[src/rtl/seg_pkg.sv]
// rtl/seg_pkg.sv - segment codes shared by the scan driver and its encoder
package seg_pkg;

  // Segment vector ordering is {g,f,e,d,c,b,a}, active-high.
  typedef logic [6:0] seg_t;

  localparam seg_t SEG_0     = 7'b0111111;
  localparam seg_t SEG_1     = 7'b0000110;
  localparam seg_t SEG_2     = 7'b1011011;
  localparam seg_t SEG_3     = 7'b1001111;
  localparam seg_t SEG_4     = 7'b1100110;
  localparam seg_t SEG_5     = 7'b1101101;
  localparam seg_t SEG_6     = 7'b1111101;
  localparam seg_t SEG_7     = 7'b0000111;
  localparam seg_t SEG_8     = 7'b1111111;
  localparam seg_t SEG_9     = 7'b1101111;
  localparam seg_t SEG_A     = 7'b1110111;
  localparam seg_t SEG_B     = 7'b1111100;
  localparam seg_t SEG_C     = 7'b0111001;
  localparam seg_t SEG_D     = 7'b1011110;
  localparam seg_t SEG_E     = 7'b1111001;
  localparam seg_t SEG_F     = 7'b1110001;
  localparam seg_t SEG_BLANK = 7'b0000000;

endpackage

[src/rtl/seg7_encode.sv]
// rtl/seg7_encode.sv - combinational nibble to seven-segment encoder
module seg7_encode
  import seg_pkg::*;
(
  input  logic [3:0] nibble,
  input  logic       hex_en,
  output seg_t       seg
);

  // Decimal digits always render; A-F render only when hex display is enabled.
  always_comb begin
    seg = SEG_BLANK;
    case (nibble)
      4'h0: seg = SEG_0;
      4'h1: seg = SEG_1;
      4'h2: seg = SEG_2;
      4'h3: seg = SEG_3;
      4'h4: seg = SEG_4;
      4'h5: seg = SEG_5;
      4'h6: seg = SEG_6;
      4'h7: seg = SEG_7;
      4'h8: seg = SEG_8;
      4'h9: seg = SEG_9;
      4'hA: seg = hex_en ? SEG_A : SEG_BLANK;
      4'hB: seg = hex_en ? SEG_B : SEG_BLANK;
      4'hC: seg = hex_en ? SEG_C : SEG_BLANK;
      4'hD: seg = hex_en ? SEG_D : SEG_BLANK;
      4'hE: seg = hex_en ? SEG_E : SEG_BLANK;
      4'hF: seg = hex_en ? SEG_F : SEG_BLANK;
      default: seg = SEG_BLANK;
    endcase
  end

endmodule

[src/rtl/seg_scan_driver.sv]
// rtl/seg_scan_driver.sv - multiplexed seven-segment scan driver with frame-synchronous update
module seg_scan_driver
  import seg_pkg::*;
#(
  parameter int NUM_DIGITS = 2,
  parameter int DIV_BITS   = 2,
  parameter bit HEX_EN     = 1'b1
) (
  input  logic                    clk,
  input  logic                    rst_n,
  input  logic                    ena,
  input  logic [4*NUM_DIGITS-1:0] value_i,
  input  logic [NUM_DIGITS-1:0]   dp_i,
  input  logic                    load_i,
  input  logic                    blank_lz_i,
  output logic [6:0]              seg_o,
  output logic                    dp_o,
  output logic [NUM_DIGITS-1:0]   digit_sel_o,
  output logic                    frame_o,
  output logic                    pending_o
);

  localparam int IDX_W = $clog2(NUM_DIGITS);
  localparam logic [IDX_W-1:0] LAST_IDX = IDX_W'(NUM_DIGITS - 1);

  // Scan timing state
  logic [DIV_BITS-1:0]     prescaler;
  logic [IDX_W-1:0]        scan_idx;

  // Display (currently shown) and shadow (waiting for next frame) registers
  logic [4*NUM_DIGITS-1:0] disp_val;
  logic [NUM_DIGITS-1:0]   disp_dp;
  logic [4*NUM_DIGITS-1:0] shadow_val;
  logic [NUM_DIGITS-1:0]   shadow_dp;
  logic                    pending;

  // Next-state values
  logic                    tick;
  logic                    boundary;
  logic [IDX_W-1:0]        idx_nxt;
  logic [4*NUM_DIGITS-1:0] disp_val_nxt;
  logic [NUM_DIGITS-1:0]   disp_dp_nxt;
  logic [4*NUM_DIGITS-1:0] shadow_val_nxt;
  logic [NUM_DIGITS-1:0]   shadow_dp_nxt;
  logic                    pending_nxt;

  // Next-digit rendering path
  logic [NUM_DIGITS-1:0]   zero_from;
  logic                    zero_acc;
  logic [3:0]              nib_nxt;
  seg_t                    enc_seg;
  logic                    blank_nxt;
  seg_t                    seg_nxt;
  logic                    dp_nxt;
  logic [NUM_DIGITS-1:0]   sel_nxt;

  // Scan tick, frame boundary and the index that the next edge will show
  always_comb begin
    tick     = ena && (&prescaler);
    boundary = tick && (scan_idx == LAST_IDX);
    idx_nxt  = scan_idx;
    if (tick) begin
      idx_nxt = boundary ? '0 : scan_idx + 1'b1;
    end
  end

  // Shadow/display handoff: content only changes on a frame boundary, and a
  // load landing exactly on the boundary goes straight to the display.
  always_comb begin
    disp_val_nxt   = disp_val;
    disp_dp_nxt    = disp_dp;
    shadow_val_nxt = shadow_val;
    shadow_dp_nxt  = shadow_dp;
    pending_nxt    = pending;
    if (boundary && load_i) begin
      disp_val_nxt = value_i;
      disp_dp_nxt  = dp_i;
      pending_nxt  = 1'b0;
    end else if (boundary && pending) begin
      disp_val_nxt = shadow_val;
      disp_dp_nxt  = shadow_dp;
      pending_nxt  = 1'b0;
    end else if (load_i) begin
      shadow_val_nxt = value_i;
      shadow_dp_nxt  = dp_i;
      pending_nxt    = 1'b1;
    end
  end

  // zero_from[k] is set when nibble k and every nibble above it are zero
  always_comb begin
    zero_from = '0;
    zero_acc  = 1'b1;
    for (int k = NUM_DIGITS - 1; k >= 0; k--) begin
      zero_acc     = zero_acc && (disp_val_nxt[4*k +: 4] == 4'h0);
      zero_from[k] = zero_acc;
    end
  end

  // Select the nibble for the digit shown after the next edge
  always_comb begin
    nib_nxt = disp_val_nxt[4*idx_nxt +: 4];
  end

  seg7_encode u_encode (
    .nibble (nib_nxt),
    .hex_en (HEX_EN),
    .seg    (enc_seg)
  );

  // Apply leading-zero blanking (never on digit 0) and build digit enables
  always_comb begin
    blank_nxt = blank_lz_i && (idx_nxt != '0) && zero_from[idx_nxt];
    seg_nxt   = blank_nxt ? SEG_BLANK : enc_seg;
    dp_nxt    = disp_dp_nxt[idx_nxt];
    sel_nxt   = NUM_DIGITS'(1) << idx_nxt;
  end

  // Prescaler and scan index advance only while enabled
  always_ff @(posedge clk or negedge rst_n) begin
    if (!rst_n) begin
      prescaler <= '0;
      scan_idx  <= '0;
    end else if (ena) begin
      prescaler <= prescaler + 1'b1;
      scan_idx  <= idx_nxt;
    end
  end

  // Display, shadow and pending bookkeeping; loads are accepted even when disabled
  always_ff @(posedge clk or negedge rst_n) begin
    if (!rst_n) begin
      disp_val   <= '0;
      disp_dp    <= '0;
      shadow_val <= '0;
      shadow_dp  <= '0;
      pending    <= 1'b0;
    end else begin
      disp_val   <= disp_val_nxt;
      disp_dp    <= disp_dp_nxt;
      shadow_val <= shadow_val_nxt;
      shadow_dp  <= shadow_dp_nxt;
      pending    <= pending_nxt;
    end
  end

  // Registered outputs move together with the index so they never disagree
  always_ff @(posedge clk or negedge rst_n) begin
    if (!rst_n) begin
      seg_o       <= SEG_0;
      dp_o        <= 1'b0;
      digit_sel_o <= NUM_DIGITS'(1);
      frame_o     <= 1'b0;
    end else begin
      frame_o <= boundary;
      if (tick) begin
        seg_o       <= seg_nxt;
        dp_o        <= dp_nxt;
        digit_sel_o <= sel_nxt;
      end
    end
  end

  assign pending_o = pending;

endmodule
[config.mk]
export PLATFORM = ihp-sg13g2
export DESIGN_NAME = seg_scan_driver
export DESIGN_NICKNAME = d
export VERILOG_FILES = /design/src/rtl/seg_pkg.sv /design/src/rtl/seg7_encode.sv /design/src/rtl/seg_scan_driver.sv
export SDC_FILE = /design/constraint.sdc
export NUM_CORES = 1
export LEC_CHECK = 0
export BUFFER_PORTS_ARGS = -buffer_cell sg13g2_buf_4
export CAP_MARGIN = 30
export CORE_UTILIZATION = 55
export CTS_CLUSTER_SIZE = 7
export DETAILED_ROUTE_END_ITERATION = 10
export PLACE_DENSITY = 0.88
export SYNTH_ARGS = -nofsm -noshare
export SYNTH_HDL_FRONTEND = slang
export SYNTH_SLANG_ARGS = --single-unit
[constraint.sdc]
create_clock -name clk -period 4.4 [get_ports clk]
set_clock_uncertainty 0.15 [all_clocks]
set_input_delay 1.32 -clock clk [delete_from_list [all_inputs] [get_ports clk]]
set_output_delay 1.32 -clock clk [all_outputs]
set_load 0.01 [all_outputs]
* After elaboration in Yosys (flattened, before gate mapping)
Index checks and enable logic that the tools add are counted.
Storage, ports and cells: register bits after elaboration 35, latch bits 0, bits in writable memories 0, bits in read-only memories 0, bits of input ports 15, output and inout bits 12, logic and storage cells 61, memories kept 0
Operators by class: $add $sub $neg 2, multiply operators 0, divide/modulo/power cells 0, magnitude comparators 1, equality and inequality tests 15, shift-type cells 2, multiplexer cells 15, bitwise operators 2, reductions and logical operators 13
Operators by type and width (number):
- $pmux W7 S16 | 1
- $eq A4 B4 Y1 const B | 8
- $eq A4 B3 Y1 const B | 4
- $mux W8 | 2
- $logic_not A4 Y1 | 3
- $mux W1 | 9
- $eq A4 B2 Y1 const B | 2
- $shiftx A8 B4 Y4 | 1
- $logic_and A1 B1 Y1 | 7
- $mux W7 | 1
- $eq A4 B1 Y1 const B | 1
- $mux W2 | 2
- $reduce_and A3 Y1 | 1
- $reduce_bool A3 Y1 | 1
- $add A2 B1 Y2 const B | 1
- $lt A1 B2 Y1 const B | 1
- $not A1 Y1 | 2
- $reduce_and A2 Y1 | 1
- $shl A1 B1 Y2 const A | 1
- $add A1 B1 Y1 const B | 1

* Depth between registers and ports, before layout
Gate-level depths: netlist (run 1).
depth after elaboration 12, depth in mapped cells 11, gate-level depth less buffers 9

* Cells and area by module
From an unflattened synthesis (run 1), not the netlist that was laid out.
Second synthesis, totals: cells, all modules 204, area total of the unflattened synthesis 3481.3 µm²
Modules (own cells, without submodules):
- seg_scan_driver | instances 1, cells each 156, area each 2935.3 µm², sequential area each 1714.6 µm²
- seg7_encode | instances 1, cells each 48, area each 546.1 µm², sequential area each 0.0 µm²

* Least setup slack after synthesis (run 1)
No wires, ideal clock.
path type input to register, from input port ena, to register seg_o[6], setup time 0.119 ns, arrival time 2.481 ns, required time 4.131 ns, setup slack 1.650 ns, stages 8, path buffers 2, cells stage by stage nand3_1 > buf_8 > xor2_1 > mux2_1 > buf_2 > nor4_1 > nor4_1 > a21o_1
On the way: cells in the longest elaborated chain, start to end 11, elaborated cells between the ends (all ways) 34, those cells by class eq/ne: 15; shift: 1; mux: 8; reduce/logical: 10
Ends and longest elaborated chain:
- start: declaration | line seg_scan_driver.sv:11 | input logic ena,
- $logic_and A1 B1 Y1 * | line seg_scan_driver.sv:59 | tick = ena && (&prescaler);
- parallel branches: the longest is 10 deep, another holds $pmux W7 S16
- end signal: assignment | line seg_scan_driver.sv:157 | seg_o <= seg_nxt;
- end: declaration | line seg_scan_driver.sv:16 | output logic [6:0] seg_o,
Mark *: on every way between the ends. The select of a mux whose other input is x is not followed. A chain may end at the register's enable or synchronous reset.

* Final worst setup path (run 1)
from input port ena, to register seg_o[6]
On the way: cells in the longest elaborated chain, start to end 11, elaborated cells between the ends (all ways) 34, those cells by class eq/ne: 15; shift: 1; mux: 8; reduce/logical: 10
Ends and longest elaborated chain:
- $logic_and A1 B1 Y1 * | line seg_scan_driver.sv:59
- $logic_and A1 B1 Y1 * | line seg_scan_driver.sv:60 | boundary = tick && (scan_idx == LAST_IDX);
- $logic_and A1 B1 Y1 | line seg_scan_driver.sv:79 | end else if (boundary && pending) begin
- $mux W8 | line seg_scan_driver.sv:79
- $mux W8 * | line seg_scan_driver.sv:75 | if (boundary && load_i) begin
- named net disp_val_nxt[4] | line seg_scan_driver.sv:41 | logic [4*NUM_DIGITS-1:0] disp_val_nxt;
- parallel branches: the longest is 5 deep, another holds $pmux W7 S16
- $mux W7 * | line seg_scan_driver.sv:114 | seg_nxt = blank_nxt ? SEG_BLANK : enc_seg;
Mark *: on every way through the listed nets, which the timed path passes. The select of a mux whose other input is x is not followed.

==> results of run 1 <==
==> cells in the mapped netlist <==
cell type / number
dfrbpq_1: 35
nand2_1: 22
mux2_1: 21
nand3_1: 18
inv_1: 16
a22oi_1: 9
and4_1: 8
nor2_1: 8
o21ai_1: 8
a21oi_1: 7
buf_2: 6
nor4_1: 5
nor3_1: 4
and2_1: 3
buf_1: 3
buf_4: 3
a21o_1: 2
nand4_1: 2
nor2b_1: 2
xnor2_1: 2
xor2_1: 2
a221oi_1: 1
buf_8: 1
inv_2: 1
inv_4: 1
mux2_2: 1
nor4_2: 1
==> cell families (layout without fill, tap and decap cells) <==
group | Yosys count | in the layout | share of synthesized area
and+or+nand+nor | 73 | 73 | 0.201
muxes | 22 | 22 | 0.119
xor gates and xnor gates | 4 | 4 | 0.0172
AOI/OAI and AO/OA | 27 | 27 | 0.0811
buffers and inverters | 31 | 74 | 0.0737
DFF | 35 | 35 | 0.508
==> worst min-delay path by stage <==
| stage | start | endpoint | cells after the start |
|---|---|---|---|
| final | prescaler[0] | prescaler[0] | 1 |
| after global routing | prescaler[0] | prescaler[0] | 1 |
| after CTS | digit_sel_o[1] | digit_sel_o[1] | 2 |
| after detailed placement | digit_sel_o[1] | digit_sel_o[1] | 2 |
| after global placement | digit_sel_o[1] | digit_sel_o[1] | 2 |
| after floorplan | prescaler[0] | prescaler[0] | 1 |
==> power groups by stage <==
stage / clock network, mW / registers [mW] / logic [mW]
floorplan: 0 / 0.637 / 0.429
finish: 0.152 / 0.639 / 0.553
global placement: 0 / 0.642 / 0.538
detailed placement: 0 / 0.646 / 0.549
global route: 0.171 / 0.650 / 0.612
CTS: 0.158 / 0.640 / 0.556
==> layer usage <==
| metal | up-vias | global-route usage | share of wire | wire [um] |
|---|---|---|---|---|
| Metal1 | 787 | - | - | - |
| Metal2 | 619 | 0.167 | 0.52 | 2850 |
| Metal3 | 43 | 0.101 | 0.44 | 2410 |
| Metal4 | 3 | 0.000757 | 0.043 | 238 |
| Metal5 | - | 0 | 0.0016 | 9 |
==> state kept, by name, indices dropped and copies added (netlist names) <==
name,flops
digit_sel_o,2
shadow_dp,2
shadow_val,8
dp_o,1
seg_o,7
disp_val,8
pending_o,1
disp_dp,2
scan_idx,1
frame_o,1
prescaler,2
==> area by class of cell <==
type	count	area (um^2)	area share
Clock buffer	9	131	0.0337
Multi-Input combinational cell	126	1410	0.363
Sequential cell	35	1710	0.442
Inverter	18	105	0.0271
Clock inverter	5	27.2	0.00701
Timing Repair Buffer	42	494	0.127
==> through the flow <==
stage               hold WS (ps)  std cells  instance area (um^2)
floorplan                    119        192                  3370
global placement             130        221                  3720
detailed placement           137        221                  3720
CTS                          153        235                  3880
global route                 162        235                  3880
finish                       151        235                  3880
==> cells in the final DEF, fill, tap and decap left out, drive strengths merged <==
cell,n
xnor2,2
nor2b,2
buf,51
mux2,22
a21oi,7
dfrbpq,35
nor2,8
nand3,18
nand2,22
a21o,2
o21ai,8
nor4,6
inv,23
nand4,2
nor3,4
a221oi,1
and2,3
and4,8
xor2,2
a22oi,9
==> qor.yml, run 1 <==
drc: 0
grt_pass1_wl_um: 8970
slowest_stage: "nand4_1"
antenna_cells: 0
die_y_um: 113
ff2ff_path_depth: 11
post-route-util: 0.660
cts_tree: "done"
cellPowerDensity_nw_per_um2: 346
netlist_top_cells_area: "dfrbpq_1 (51%), mux2_1 (11%), nand3_1 (4.8%)"
startpoint: "ena"
dieArea_um2: 12800
grt_max_degree: 9
peakVddDrop_uv: 1980
p_leak_nw: 148
routedWlPerCell_um: 23.4
synth.distinct_cells: 27
r2r_slack_ps: 2380
tap_cells: 0
crit_cells: 12
maxSlewViolCount: 0
ios: 27
syn_to_final_growth_pct: 15.1
nFillCells: 295
grt_pass1_vias: 1471
cts_sinks: 35
hold_viol_final: 0
pre_cts_slack_ps: 1260
antenna_found_initial: 0
ys_warn_count: 1
internal-power_mw: 0.934
endpoint: "seg_o[6]"
min_path_type: "reg2reg"
clkPwrFrac: 0.113
postCtsSetupBuffers: 0
cpLargestDelayFamily: "simple AND/OR/NAND/NOR gates"
p_switching_mw: 0.411
crit_buf_inv: 5
totalWireLength_um: 5510
status: "completed"
cts_buffer_depth: 2
start_util: 0.574
reg2reg_to: "seg_o[6]"
clock_latency_ps: 220
worstPathArrival_ps: 2870
cp.required_ps: 4360
core_area_um2: 5880
max_freq_mhz: 344
rows: 20
drv_fanout: 0
cts_max_level: 3
switching_share: 0.305
pwr-share-comb: 0.411
via_per_inst: 6.18
total_power_mw: 1.34
synth_fp_nets: 207
clkTransAtPathRegs_ps: 40
r2r-start: "scan_idx"
numPortBuffers: 26
ant_nets: 0
fin_ws_ps: 1490
root_buffer: "buf_4"
cap_viol_max_count: 0
syn_area_um2: 3370
gp_congestion: 0.455
cts_buffers: 9
finalSetupViolCount: 0
criticalPathCategory: "in2reg"
cts-resized-gates: 0
syn_avg_cell_area_um2: 17.6
sequentialPowerShare: 0.475
relSlewSlack: 0.812
die_x_um: 113
hold_buffers: 0
track_usage: 0.0653
final_net_count: 247
cp_common_cell: "buf_1"
crit_fanout: 8
drt_iter0_drc: 78
crit_path_cell_trace: "buf_4 > nand4_1 > inv_2 > buf_1 > nand3_1 > and4_1 > inv_1 > mux2_1 > buf_1 > nor4_2 > nor4_1 > a21o_1"
dp_hpwl_um: 4370
overflow: 0
yosysSeqAreaShare: 0.508
syn_inst: 192
rsz0062_at_grt: "no"
drive_gt1_frac: 0.166
startpoint_type: "input pin"
worst_pin_slew_ps: 472
synth-seq-cells: 35
num_vias: 1452
fin_tns_setup_ps: 0
first_pass_iters: 4
end_kind: "register"
yosys.area.top_type_share: 0.508
synth_top_area_cell: "dfrbpq_1"
fin_crit_ps: 2910
cp_slowest_stage_delay_ps: 240
fin_crit_sh: 0.661
Power figures use the tool's default switching activity.
==> run 2, diff against run 1 <==
--- a/config.mk
+++ b/config.mk
@@ -7,10 +7,10 @@
 export LEC_CHECK = 0
 export BUFFER_PORTS_ARGS = -buffer_cell sg13g2_buf_4
 export CAP_MARGIN = 30
-export CORE_UTILIZATION = 55
+export CORE_UTILIZATION = 51
 export CTS_CLUSTER_SIZE = 7
 export DETAILED_ROUTE_END_ITERATION = 10
-export PLACE_DENSITY = 0.88
+export PLACE_DENSITY = 0.86
 export SYNTH_ARGS = -nofsm -noshare
 export SYNTH_HDL_FRONTEND = slang
 export SYNTH_SLANG_ARGS = --single-unit
==> constraint.sdc (replaced) <==
create_clock -name clk -period 2.4 [get_ports clk]
set_clock_uncertainty 0.15 [all_clocks]
set_input_delay 0.72 -clock clk [delete_from_list [all_inputs] [get_ports clk]]
set_output_delay 0.72 -clock clk [all_outputs]
set_load 0.01 [all_outputs]
==> qor.yml, run 2 (synthesized netlist as in run 1, its figures left out) <==
start_util: 0.527  # was 0.574
cts_sinks: 35  # unchanged
drc: 0  # unchanged
multi_input_area_um2: 1410  # unchanged
drt_iter0_drc: 144  # was 78
criticalPathCategory: "in2reg"  # unchanged
finalSetupViolCount: 0  # unchanged
rows: 21  # was 20
via_per_inst: 6.51  # was 6.18
postCtsSetupBuffers: 0  # unchanged
track_usage: 0.0628  # was 0.0653
relSlewSlack: 0.864  # was 0.812
dp_hpwl_um: 4530  # was 4370 um
cts_buffer_depth: 2  # unchanged
metal4_length_um: 239  # was 238 um
cts-resized-gates: 0  # unchanged
status: "completed"  # unchanged
dieArea_um2: 13500  # was 12800 um^2
startpoint: "ena"  # unchanged
hold_slack_ps: 149  # was 151 ps
final_net_count: 251  # was 247
numPortBuffers: 26  # unchanged
worst_pin_slew_ps: 342  # was 472 ps
cellPowerDensity_nw_per_um2: 637  # was 346 nW/um^2
root_buffer: "buf_4"  # unchanged
ant_nets: 0  # unchanged
totalWireLength_um: 5850  # was 5510 um
ff_latch_area_um2: 1710  # unchanged
clock_latency_ps: 220  # about the same
mostFrequentLayoutCells: "buf_4 (35), dfrbpq_1 (35), nand2_1 (22)"  # unchanged
cap_viol_max_count: 0  # unchanged
grt_max_degree: 9  # unchanged
r2r-start: "scan_idx"  # unchanged
die_y_um: 116  # was 113 um
tap_cells: 0  # unchanged
clkTransAtPathRegs_ps: 40  # about the same
gp_congestion: 0.466  # was 0.455
antenna_found_initial: 0  # unchanged
cts_buffers: 9  # unchanged
drive_gt1_frac: 0.172  # was 0.166
min_path_type: "reg2reg"  # unchanged
cp.required_ps: 2350  # was 4360 ps
grt_pass1_wl_um: 9420  # was 8970 um
die_x_um: 116  # was 113 um
cts_tree: "done"  # unchanged
routedWlPerCell_um: 24.5  # was 23.4 um
overflow: 0  # unchanged
hold_buffers: 0  # unchanged
syn_to_final_growth_pct: 16.5  # was 15.1%
ios: 27  # unchanged
peakVddDrop_uv: 6650  # was 1980 uV
wl_metal2_um: 3100  # was 2850 um
antenna_cells: 0  # unchanged
drv_fanout: 0  # unchanged
p_leak_nw: 178  # was 148 nW
core_area_um2: 6400  # was 5880 um^2
holdCritStartpoint: "prescaler[0]"  # unchanged
cts_max_level: 3  # unchanged
end_kind: "register"  # unchanged
startpoint_type: "input pin"  # unchanged
num_vias: 1555  # was 1452
rsz0062_at_grt: "no"  # unchanged
nFillCells: 339  # was 295
max_freq_mhz: 467
fin_crit_sh: 0.893
dr_wl_metal3_um: 2510  # was 2410 um
crit_fanout: 8  # unchanged
maxSlewViolCount: 0  # unchanged
worstPathArrival_ps: 2090  # was 2870 ps
hold_viol_final: 0  # unchanged
first_pass_iters: 4  # unchanged
fin_tns_setup_ps: 0  # unchanged
reg.largest.list: "disp_val: 8 flops, shadow_val: 8 flops, seg_o: 7 flops"  # unchanged
grt_pass1_vias: 1533  # was 1471
fin_crit_ps: 2140
## run 2: cell count changes in the layout (fill, tap and decap cells not counted)
cell,before,now
buf_2,0,1
buf_8,0,1
buf_1,16,18
## run 2: power breakdown
group,switching [mW],internal [mW]
registers,0.0755,1.10
clock network,0.135,0.143
logic,0.571,0.478
## run 2: worst max-delay path, cell delays in order
cell and delay, ps:
buf_4 80, nand4_1 140, buf_1 130, buf_1 140, nand2_1 60, and4_1 170, mux2_1 200, buf_1 150
nor2_1 80, o21ai_1 150, a22oi_1 80
## run 2: layout make-up
type	instances	share of cell area
multi-input cells	126	0.359
flip-flops and latches	35	0.436
inverters	18	0.0268
clock buffers	9	0.0333
repair buffers	46	0.138
clock inverters	5	0.00693
## run 2: routing by layer
| layer | vias up | global-route usage | part of all wire |
|---|---|---|---|
| Metal5 | - | 0 | 0 |
| Metal4 | 0 | 0 | 0.041 |
| Metal3 | 57 | 0.0926 | 0.43 |
| Metal2 | 700 | 0.169 | 0.53 |
| Metal1 | 798 | - | - |
## run 2: metrics by stage
stage / worst slack (ps) / total power, mW / std cells / cell area, um^2 / utilization
after floorplan: 250 / 1.96 / 192 / 3370 / -
after global placement: 85.1 / 2.17 / 225 / 3770 / 0.589
after detailed placement: 65.5 / 2.22 / 225 / 3770 / 0.589
after CTS: 277 / 2.51 / 239 / 3930 / 0.614
after global routing: 146 / 2.65 / 239 / 3930 / 0.614
final: 257 / 2.50 / 239 / 3930 / 0.614
## run 2: final timing paths
path                            endpoint  slack, ps  cells after the start
setup / recovery                seg_o[2]        260                     11
hold / removal              prescaler[0]        150                      1
setup reg to reg                seg_o[2]        540                     10
hold reg to reg             prescaler[0]        150                      1
max in group asynchronous  shadow_val[7]       1080                      3
min in group asynchronous       seg_o[3]        570                      1
